`config.mk`:
```
export PLATFORM = asap7
export DESIGN_NAME = matrix_lru_bank_flat
export DESIGN_NICKNAME = d
export VERILOG_FILES = /design/src/rtl/matrix_lru_pkg.sv /design/src/rtl/matrix_lru_bank_if.sv /design/src/rtl/lru_victim_sel.sv /design/src/rtl/matrix_lru_bank.sv /design/src/flat_wrapper.sv
export SDC_FILE = /design/constraint.sdc
export NUM_CORES = 2
export LEC_CHECK = 0
export BUFFER_PORTS_ARGS = -buffer_cell BUFx2_ASAP7_75t_R
export CORE_MARGIN = 1
export CORE_UTILIZATION = 64
export CORNER = TC
export CTS_CLUSTER_SIZE = 20
export DETAILED_ROUTE_END_ITERATION = 7
export GPL_ROUTABILITY_DRIVEN = 0
export GPL_TIMING_DRIVEN = 0
export PLACE_DENSITY = 0.91
export SYNTH_ARGS = -nofsm -noshare
export SYNTH_HDL_FRONTEND = slang
export SYNTH_HIERARCHICAL = 1
export SYNTH_MINIMUM_KEEP_SIZE = 0
export SYNTH_SLANG_ARGS = --single-unit
```
`constraint.sdc`:
```
# times in ps, capacitances in fF
create_clock -name i_clk -period 600 [get_ports i_clk]
set_input_delay 90 -clock i_clk [delete_from_list [all_inputs] [get_ports i_clk]]
set_output_delay 90 -clock i_clk [all_outputs]
set_load 10 [all_outputs]
```
`src/rtl/matrix_lru_pkg.sv`:
```
// Shared types and row-update helpers for the matrix-LRU bank.
// Rows are handled at the maximum width (16 ways), and callers truncate them to WAYS.
package matrix_lru_pkg;

    localparam int unsigned MAX_WAYS  = 16;
    localparam int unsigned MAX_WAY_W = 4;

    typedef logic [MAX_WAYS-1:0]  row_t;
    typedef logic [MAX_WAY_W-1:0] widx_t;

    typedef enum logic {
        IDLE  = 1'b0,
        FLUSH = 1'b1
    } lru_state_e;

    // Init row r: way r is more recent than every lower-index way.
    function automatic row_t f_lru_init(input widx_t r);
        return (row_t'(1) << r) - row_t'(1);
    endfunction

    // Promote way w to MRU, as seen by row r.
    function automatic row_t f_promote(input row_t row, input widx_t r, input widx_t w);
        if (r == w) begin
            return ~(row_t'(1) << w);
        end
        return row & ~(row_t'(1) << w);
    endfunction

    // Demote way w to LRU, as seen by row r.
    function automatic row_t f_demote(input row_t row, input widx_t r, input widx_t w);
        if (r == w) begin
            return '0;
        end
        return row | (row_t'(1) << w);
    endfunction

endpackage

```
`src/rtl/matrix_lru_bank_if.sv`:
```
// Request/response bundle for matrix_lru_bank.
// LRU_WAY_LOCK_EN adds the way lock mask and the all-locked flag.
interface matrix_lru_bank_if #(
    parameter int unsigned NUM_SETS = 16,
    parameter int unsigned WAYS     = 8
);
    localparam int unsigned SET_W = $clog2(NUM_SETS);
    localparam int unsigned WAY_W = $clog2(WAYS);

    logic             i_upd_vld;
    logic [SET_W-1:0] i_upd_set;
    logic [WAY_W-1:0] i_upd_way;
    logic             i_inv_vld;
    logic [SET_W-1:0] i_inv_set;
    logic [WAY_W-1:0] i_inv_way;
    logic             i_qry_vld;
    logic [SET_W-1:0] i_qry_set;
    logic             o_vic_vld;
    logic [WAY_W-1:0] o_vic_way;
    logic             i_flush;
    logic             o_busy;
`ifdef LRU_WAY_LOCK_EN
    logic [WAYS-1:0]  i_lock_mask;
    logic             o_vic_all_locked;

    modport master (
        output i_upd_vld, i_upd_set, i_upd_way,
        output i_inv_vld, i_inv_set, i_inv_way,
        output i_qry_vld, i_qry_set, i_flush, i_lock_mask,
        input  o_vic_vld, o_vic_way, o_busy, o_vic_all_locked
    );
    modport slave (
        input  i_upd_vld, i_upd_set, i_upd_way,
        input  i_inv_vld, i_inv_set, i_inv_way,
        input  i_qry_vld, i_qry_set, i_flush, i_lock_mask,
        output o_vic_vld, o_vic_way, o_busy, o_vic_all_locked
    );
`else
    modport master (
        output i_upd_vld, i_upd_set, i_upd_way,
        output i_inv_vld, i_inv_set, i_inv_way,
        output i_qry_vld, i_qry_set, i_flush,
        input  o_vic_vld, o_vic_way, o_busy
    );
    modport slave (
        input  i_upd_vld, i_upd_set, i_upd_way,
        input  i_inv_vld, i_inv_set, i_inv_way,
        input  i_qry_vld, i_qry_set, i_flush,
        output o_vic_vld, o_vic_way, o_busy
    );
`endif

endinterface

```
`src/rtl/lru_victim_sel.sv`:
```
// Finds the lowest-index way whose age-matrix row is all zero.
// With LRU_WAY_LOCK_EN, locked ways are skipped and masked out of every row.
module lru_victim_sel #(
    parameter  int unsigned WAYS  = 8,
    localparam int unsigned WAY_W = $clog2(WAYS)
) (
    input  logic [WAYS-1:0][WAYS-1:0] i_mat,
`ifdef LRU_WAY_LOCK_EN
    input  logic [WAYS-1:0]           i_lock_mask,
    output logic                      o_all_locked,
`endif
    output logic [WAY_W-1:0]          o_way
);

    logic w_found;

    always_comb begin
        o_way   = '0;
        w_found = 1'b0;
        for (int unsigned w = 0; w < WAYS; w++) begin
`ifdef LRU_WAY_LOCK_EN
            if (!w_found && !i_lock_mask[w] && ((i_mat[w] & ~i_lock_mask) == '0)) begin
`else
            if (!w_found && (i_mat[w] == '0)) begin
`endif
                o_way   = WAY_W'(w);
                w_found = 1'b1;
            end
        end
    end

`ifdef LRU_WAY_LOCK_EN
    assign o_all_locked = &i_lock_mask;
`endif

endmodule

```
`src/rtl/matrix_lru_bank.sv`:
```
// Multi-set matrix-LRU replacement tracker with a registered victim query and a sequenced flush.
// Optional LRU_WAY_LOCK_EN: a global way lock mask excludes ways from victim selection.
module matrix_lru_bank
    import matrix_lru_pkg::*;
#(
    parameter int unsigned NUM_SETS = 16,
    parameter int unsigned WAYS     = 8
) (
    input logic               i_clk,
    input logic               i_rst,
    matrix_lru_bank_if.slave  bus
);

    localparam int unsigned SET_W = $clog2(NUM_SETS);
    localparam int unsigned WAY_W = $clog2(WAYS);

    logic [WAYS-1:0][WAYS-1:0] r_mat     [NUM_SETS];
    logic [WAYS-1:0][WAYS-1:0] w_mat_nxt [NUM_SETS];
    logic [WAYS-1:0][WAYS-1:0] w_qry_mat;

    lru_state_e       r_state;
    logic [SET_W-1:0] r_flush_idx;
    logic             r_busy;
    logic             r_vic_vld;
    logic [WAY_W-1:0] r_vic_way;
    logic [WAY_W-1:0] w_sel_way;
    logic             w_idle;
    logic             w_upd_go;
    logic             w_inv_go;
    logic             w_qry_go;

    assign w_idle   = (r_state == IDLE);
    assign w_upd_go = bus.i_upd_vld & w_idle;
    assign w_inv_go = bus.i_inv_vld & w_idle;
    // A query arriving with the flush pulse is dropped so no result appears while busy.
    assign w_qry_go = bus.i_qry_vld & w_idle & ~bus.i_flush;

    // Next matrix: promote first, then demote, so a same-way collision leaves the way LRU.
    always_comb begin
        for (int unsigned s = 0; s < NUM_SETS; s++) begin
            for (int unsigned r = 0; r < WAYS; r++) begin
                w_mat_nxt[s][r] = r_mat[s][r];
                if (w_upd_go && (bus.i_upd_set == SET_W'(s))) begin
                    w_mat_nxt[s][r] = WAYS'(f_promote(row_t'(w_mat_nxt[s][r]), 4'(r), 4'(bus.i_upd_way)));
                end
                if (w_inv_go && (bus.i_inv_set == SET_W'(s))) begin
                    w_mat_nxt[s][r] = WAYS'(f_demote(row_t'(w_mat_nxt[s][r]), 4'(r), 4'(bus.i_inv_way)));
                end
                if ((r_state == FLUSH) && (r_flush_idx == SET_W'(s))) begin
                    w_mat_nxt[s][r] = WAYS'(f_lru_init(4'(r)));
                end
            end
        end
    end

    always_ff @(posedge i_clk or negedge i_rst) begin
        if (!i_rst) begin
            for (int unsigned s = 0; s < NUM_SETS; s++) begin
                for (int unsigned r = 0; r < WAYS; r++) begin
                    r_mat[s][r] <= WAYS'(f_lru_init(4'(r)));
                end
            end
        end else begin
            for (int unsigned s = 0; s < NUM_SETS; s++) begin
                r_mat[s] <= w_mat_nxt[s];
            end
        end
    end

    // Flush sequencer: one set per cycle, busy for exactly NUM_SETS cycles.
    always_ff @(posedge i_clk or negedge i_rst) begin
        if (!i_rst) begin
            r_state     <= IDLE;
            r_flush_idx <= '0;
            r_busy      <= 1'b0;
        end else begin
            case (r_state)
                IDLE: begin
                    if (bus.i_flush) begin
                        r_state     <= FLUSH;
                        r_flush_idx <= '0;
                        r_busy      <= 1'b1;
                    end
                end
                FLUSH: begin
                    r_flush_idx <= r_flush_idx + SET_W'(1);
                    if (r_flush_idx == SET_W'(NUM_SETS - 1)) begin
                        r_state <= IDLE;
                        r_busy  <= 1'b0;
                    end
                end
                default: begin
                    r_state <= IDLE;
                    r_busy  <= 1'b0;
                end
            endcase
        end
    end

    assign w_qry_mat = r_mat[bus.i_qry_set];

`ifdef LRU_WAY_LOCK_EN
    logic w_all_locked;
    logic r_vic_all_locked;

    lru_victim_sel #(.WAYS(WAYS)) u_victim_sel (
        .i_mat        (w_qry_mat),
        .i_lock_mask  (bus.i_lock_mask),
        .o_all_locked (w_all_locked),
        .o_way        (w_sel_way)
    );
`else
    lru_victim_sel #(.WAYS(WAYS)) u_victim_sel (
        .i_mat (w_qry_mat),
        .o_way (w_sel_way)
    );
`endif

    // Victim result register; the way holds until the next accepted query.
    always_ff @(posedge i_clk or negedge i_rst) begin
        if (!i_rst) begin
            r_vic_vld        <= 1'b0;
            r_vic_way        <= '0;
`ifdef LRU_WAY_LOCK_EN
            r_vic_all_locked <= 1'b0;
`endif
        end else begin
            r_vic_vld <= w_qry_go;
            if (w_qry_go) begin
                r_vic_way        <= w_sel_way;
`ifdef LRU_WAY_LOCK_EN
                r_vic_all_locked <= w_all_locked;
`endif
            end
        end
    end

    assign bus.o_vic_vld = r_vic_vld;
    assign bus.o_vic_way = r_vic_way;
    assign bus.o_busy    = r_busy;
`ifdef LRU_WAY_LOCK_EN
    assign bus.o_vic_all_locked = r_vic_all_locked;
`endif

endmodule

```
`src/flat_wrapper.sv`:
```
// flat-port wrapper written by rule: the top's interface ports become plain ports
module matrix_lru_bank_flat import matrix_lru_pkg::*;
#(
    parameter int unsigned NUM_SETS = 16,
    parameter int unsigned WAYS     = 8
)
  (i_clk, i_rst, bus_i_upd_vld, bus_i_upd_set, bus_i_upd_way, bus_i_inv_vld, bus_i_inv_set, bus_i_inv_way, bus_i_qry_vld, bus_i_qry_set, bus_i_flush, bus_o_vic_vld, bus_o_vic_way, bus_o_busy);
  matrix_lru_bank_if #(.NUM_SETS(NUM_SETS), .WAYS(WAYS)) bus_i ();
  input logic i_clk;
  input logic i_rst;
  input wire logic [$bits(bus_i.i_upd_vld)-1:0] bus_i_upd_vld;
  input wire logic [$bits(bus_i.i_upd_set)-1:0] bus_i_upd_set;
  input wire logic [$bits(bus_i.i_upd_way)-1:0] bus_i_upd_way;
  input wire logic [$bits(bus_i.i_inv_vld)-1:0] bus_i_inv_vld;
  input wire logic [$bits(bus_i.i_inv_set)-1:0] bus_i_inv_set;
  input wire logic [$bits(bus_i.i_inv_way)-1:0] bus_i_inv_way;
  input wire logic [$bits(bus_i.i_qry_vld)-1:0] bus_i_qry_vld;
  input wire logic [$bits(bus_i.i_qry_set)-1:0] bus_i_qry_set;
  input wire logic [$bits(bus_i.i_flush)-1:0] bus_i_flush;
  output wire logic [$bits(bus_i.o_vic_vld)-1:0] bus_o_vic_vld;
  output wire logic [$bits(bus_i.o_vic_way)-1:0] bus_o_vic_way;
  output wire logic [$bits(bus_i.o_busy)-1:0] bus_o_busy;
  assign bus_i.i_upd_vld = bus_i_upd_vld;
  assign bus_i.i_upd_set = bus_i_upd_set;
  assign bus_i.i_upd_way = bus_i_upd_way;
  assign bus_i.i_inv_vld = bus_i_inv_vld;
  assign bus_i.i_inv_set = bus_i_inv_set;
  assign bus_i.i_inv_way = bus_i_inv_way;
  assign bus_i.i_qry_vld = bus_i_qry_vld;
  assign bus_i.i_qry_set = bus_i_qry_set;
  assign bus_i.i_flush = bus_i_flush;
  assign bus_o_vic_vld = bus_i.o_vic_vld;
  assign bus_o_vic_way = bus_i.o_vic_way;
  assign bus_o_busy = bus_i.o_busy;
  matrix_lru_bank #(.NUM_SETS(NUM_SETS), .WAYS(WAYS)) u_core (.i_clk(i_clk), .i_rst(i_rst), .bus(bus_i));
endmodule
```
# After elaboration in Yosys (flattened, before gate mapping)

Cells that the tools add are included.

$add $sub $neg: 1
$mul: 0
Divide/modulo/power cells: 0
$lt $le $gt $ge: 1
Equality and inequality tests: 61
Shift operators: 2
Mux-type cells: 953
Bitwise logic cells: 264
Reductions and logical operators: 76

Operators by type and width:

| cell                                             | number |
|---|---|
| 2-to-1 mux 8 bit                                 | 656 |
| AND 8 bit                                        | 128 |
| OR 8 bit                                         | 128 |
| 2-to-1 mux 1 bit                                 | 284 |
| binary-select mux 64 bit (select 4 bit)          | 1 |
| 2-to-1 mux 64 bit                                | 2 |
| == test 4 bit (second input constant)            | 24 |
| logical NOT 8 bit                                | 8 |
| logical AND 1 bit                                | 55 |
| == test 4 x 3 -> 1 bit (second input constant)   | 12 |
| == test 3 bit (first input constant)             | 8 |
| == test 4 x 2 -> 1 bit (second input constant)   | 6 |
| 2-to-1 mux 3 bit                                 | 6 |
| left shift 1 x 3 -> 8 bit (first input constant) | 2 |
| == test 2 x 3 -> 1 bit (first input constant)    | 4 |
| == test 4 x 1 -> 1 bit (second input constant)   | 3 |
| logical NOT 4 bit                                | 3 |
| inverter 8 bit                                   | 1 |
| case mux 4 bit (2 select lines)                  | 1 |
| logical NOT 1 bit                                | 7 |
| == test 1 x 3 -> 1 bit (first input constant)    | 2 |
| logical NOT 3 bit                                | 2 |
| >= comparator 5 bit (second input constant)      | 1 |
| inverter 4 -> 5 bit                              | 1 |
| other kinds (7)                                  | 13 |

Flip-flop bits (word level): 1034
Latch bits: 0
RAM bits: 0
Bits in read-only memories: 0
Bits of input ports: 24
Output and inout bits: 5
Memories kept: 0

# Longest topological paths before layout

Word-level depth: 27
Gate-level depth with buffers: 14

# Modules after synthesis

Netlist, hierarchy kept.

Modules (own cells, without submodules):

| module          | times used | cells each | area an instance (sq um) |
|---|---|---|---|
| matrix_lru_bank | 1          | 6329       | 876.331 |
| lru_victim_sel  | 1          | 32         | 3.339 |

# Least setup slack after synthesis

No wires, ideal clock.

Path type: input -> register
Start: in bus_i_qry_set[0]
End: reg u_core.r_vic_way[1] (netlist: u_core/bus.o_vic_way[1])
Setup time: 20.4 ps
Arrival time: 465.6 ps
Required time: 579.6 ps
Path slack: 114.0 ps
Stages on the path: 14
Buffers on the path: 4
Cell sequence: BUFx2 -> BUFx3 -> BUFx2 -> BUFx2 -> OA211x2 -> OR3x1 -> AND3x1 -> AO21x1 -> OR4x1 -> OR5x1 -> NAND2x1 -> OA21x2 -> AND3x1 -> AO21x1

RTL lines:

| item                 | RTL line               | source |
|---|---|---|
| start, declared      | flat_wrapper.sv:18     | `input wire logic [$bits(bus_i.i_qry_set)-1:0] bus_i_qry_set;` |
| end signal, assigned | matrix_lru_bank.sv:130 | `r_vic_way <= w_sel_way;` |
| end, declared        | matrix_lru_bank.sv:25  | `logic [WAY_W-1:0] r_vic_way;` |

==> summary.md <==
| Metric | Value |
|---|---|
| Max clock buf depth | `3` |
| Synth cell count leaders | `1034 x DFFASRHQNx1, 996 x OA211x2, 756 x NAND2x1` |
| Die H | `39.1 um` |
| Worst setup EP type | `flop` |
| Synthesized flop and latch total | `1034` |
| Clk pin slew, worst setup/hold paths | `17 ps` |
| Finished Core Util | `0.703` |
| Layout net count | `7513` |
| Setup Skew | `15.0 ps` |
| Row count | `137` |
| H-tree depth | `2` |
| Yosys top cell by area | `DFFASRHQNx1` |
| Post-synthesis sequential area ratio | `0.446` |
| HPWL Detailed | `26700 um` |
| Gr usage total | `0.267` |
| Crit start category | `input port` |
| Ys flop type | `DFFASRHQNx1` |
| Peak Freq | `1850 MHz` |
| Final Hold Viols | `0` |
| Starting density of the core | `0.642` |
| Max-slew violation count | `0` |
| Synthesized area per cell | `0.138 um^2` |
| First-pass GRT wire length | `46800 um` |
| Final min period | `541 ps` |
| Leak Pwr | `773 nW` |
| DIE WIDTH | `39.1 um` |
| Via-to-Cell Ratio | `10.3` |
| RSZ-0062 raised after global routing | `no` |
| Crit path required time | `691 ps` |
| Most numerous cell in the Yosys netlist | `DFFASRHQNx1` |
| CTS Sinks | `1034` |
| Warnings from Yosys | `34` |
| PwrDens | `6020 mW/mm^2` |
| Crit path DAT | `632 ps` |
| Fraction of registers with async set/reset | `1.00` |
| R2R Setup Slk | `164 ps` |
| Num CTS Buffers | `58` |
| Worst Max-Slew Pin Slew | `217 ps` |
| Drt first pass iters | `6` |
| Worst VDD drop | `4.32 mV` |
| WL final | `35600 um` |
| Hold Worst Slack | `6.55 ps` |
| Setup_tns | `0 ps` |
| Crit-path max FO | `10` |
| Power Total | `0.00580 W` |
| Port Buffer Count | `19` |
| Post-DRT Antenna Nets | `0` |
| Total core area | `0.00137 mm^2` |
| DR DRC count | `0` |
| Min-Delay Path Class | `in2reg` |
| Largest net degree at the start of global routing | `90` |
| Share of post-route cells with drive strength above 1 | `0.295` |
| Post-synth cell types | `40` |
| Gr ovfl total | `0` |
| Mapped Cells | `6361` |
| Post-CTS sizing | `0` |
| TritonCTS clock tree | `done` |
| Die area | `0.00153 mm^2` |
| Crit share post-route | `0.902` |
| Max-cap viol count | `0` |
| Final setup fails | `0` |
| Synthesized area | `880 um^2` |
| Vias in the first global route | `63300` |
| WL/cell | `4.54 um` |
| CTS Hold Bufs | `3` |
| Clk root buf | `BUFx8` |
| Synth top area cells | `DFFASRHQNx1 45%, OA211x2 13%, NAND2x1 7.5%` |
| Vias | `80900` |
| Diodes inserted | `0` |
| Area Growth Syn to Fin | `9.49%` |
| Max_slew headroom | `0.321` |
| Post-synth top area share | `0.446` |
| Worst skew pair latency | `122 ps` |
| Post-CTS Setup Bufs | `0` |
| Critical setup path kind | `in2reg` |
| Ports | `29` |
| Status | `completed` |
| First-iteration detailed-routing DRC count | `4320` |
==> worst paths after layout <==
kind,startpoint,endpoint,cells after the start
max,bus_i_qry_set[1],u_core/bus.o_vic_way[0],13
min,bus_i_qry_vld,u_core/bus.o_vic_vld,3
max reg2reg,u_core/r_mat[540],u_core/bus.o_vic_way[1],11
min reg2reg,u_core/r_mat[832],u_core/r_mat[832],1
max in group asynchronous,i_rst,u_core/r_mat[381],6
min in group asynchronous,i_rst,u_core/r_mat[931],3
==> stage by stage <==
step / instance area (um^2) / setup WS [ps] / instances
2_1_floorplan: 925 / 114 / 7394
5_1_grt: 963 / 88.7 / 7850
6_report: 963 / 58.7 / 7850
3_5_place_dp: 942 / -8.27 / 7769
4_1_cts: 963 / 105 / 7850
3_3_place_gp: 936 / -2641 / 7756
==> logic make-up after synthesis <==
kind of cell           after synthesis  share of synthesized area
AO/OA/AOI/OAI                     2110                      0.261
buffers and inverters             1081                     0.0726
other                                1                  0.0000497
AND/OR/NAND/NOR                   2135                      0.220
flip-flops                        1034                      0.446
==> layout by cell type (no fill, tap or decap), types with 5 or more instances in the layout <==
master | Yosys | routed
AND3x1 | 186 | 186
AO221x1 | 48 | 48
BUFx16f | 0 | 56
NOR3x1 | 7 | 7
BUFx4f | 6 | 6
AND4x1 | 88 | 88
OR2x2 | 68 | 68
INVx1 | 611 | 611
BUFx24 | 0 | 13
NAND2x1 | 756 | 756
OR4x1 | 25 | 25
AOI21x1 | 54 | 54
BUFx8 | 0 | 13
AND5x2 | 5 | 5
AO21x1 | 469 | 469
BUFx6f | 16 | 16
AND2x4 | 9 | 9
TIEHIx1 | 1 | 1034
AND5x1 | 7 | 7
NOR2x2 | 5 | 5
OAI21x1 | 194 | 194
OA21x2 | 291 | 291
AND2x2 | 212 | 212
AO32x1 | 46 | 46
BUFx2 | 371 | 401
NOR2x1 | 527 | 527
OR5x1 | 17 | 17
OA211x2 | 996 | 996
BUFx3 | 72 | 72
OR3x1 | 182 | 182
DFFASRHQNx1 | 1034 | 1034
NAND2x2 | 35 | 35
==> final cells by class <==
class,instances,area (um^2)
plain buffers,468,37.0
clock buffers,78,20.9
fillers,6504,407
inverters,613,26.8
multi-input cells,4245,424
flip-flops and latches,1034,392
well taps,343,10.0
tie cells,1034,45.2
repair buffers,35,7.39
==> where the power goes <==
part	internal, W	switching, W
registers	0.00213	0.000253
clock network	0.000730	0.000722
logic	0.000827	0.00114
==> layer usage <==
metal | GRT usage | part of all wire | routed length (um)
M2 | 0.495 | 0.19 | 6660
M3 | 0.472 | 0.41 | 14700
M4 | 0.227 | 0.27 | 9700
M5 | 0.142 | 0.10 | 3560
M6 | 0.0150 | 0.028 | 981
M7 | 0.00373 | 0.0025 | 90
==> sequential cells by signal, indices dropped and copies added, names as in the netlist <==
register and flops:
u_core/r_mat 1024, u_core/bus.o_vic_way 3, u_core/bus.o_busy 1, u_core/r_state 1, u_core/r_flush_idx 4, u_core/bus.o_vic_vld 1
==> worst max-delay path, cell delays in order <==
cell and delay, ps:
BUFx2 24, INVx1 54, BUFx2 55, BUFx2 55
OA211x2 58, OR3x1 37, AND3x1 29, OR2x2 27
OR4x1 37, OR5x1 62, OAI22x1 22, AO32x1 43
OA21x2 29
(Power assumes the default switching activity.)
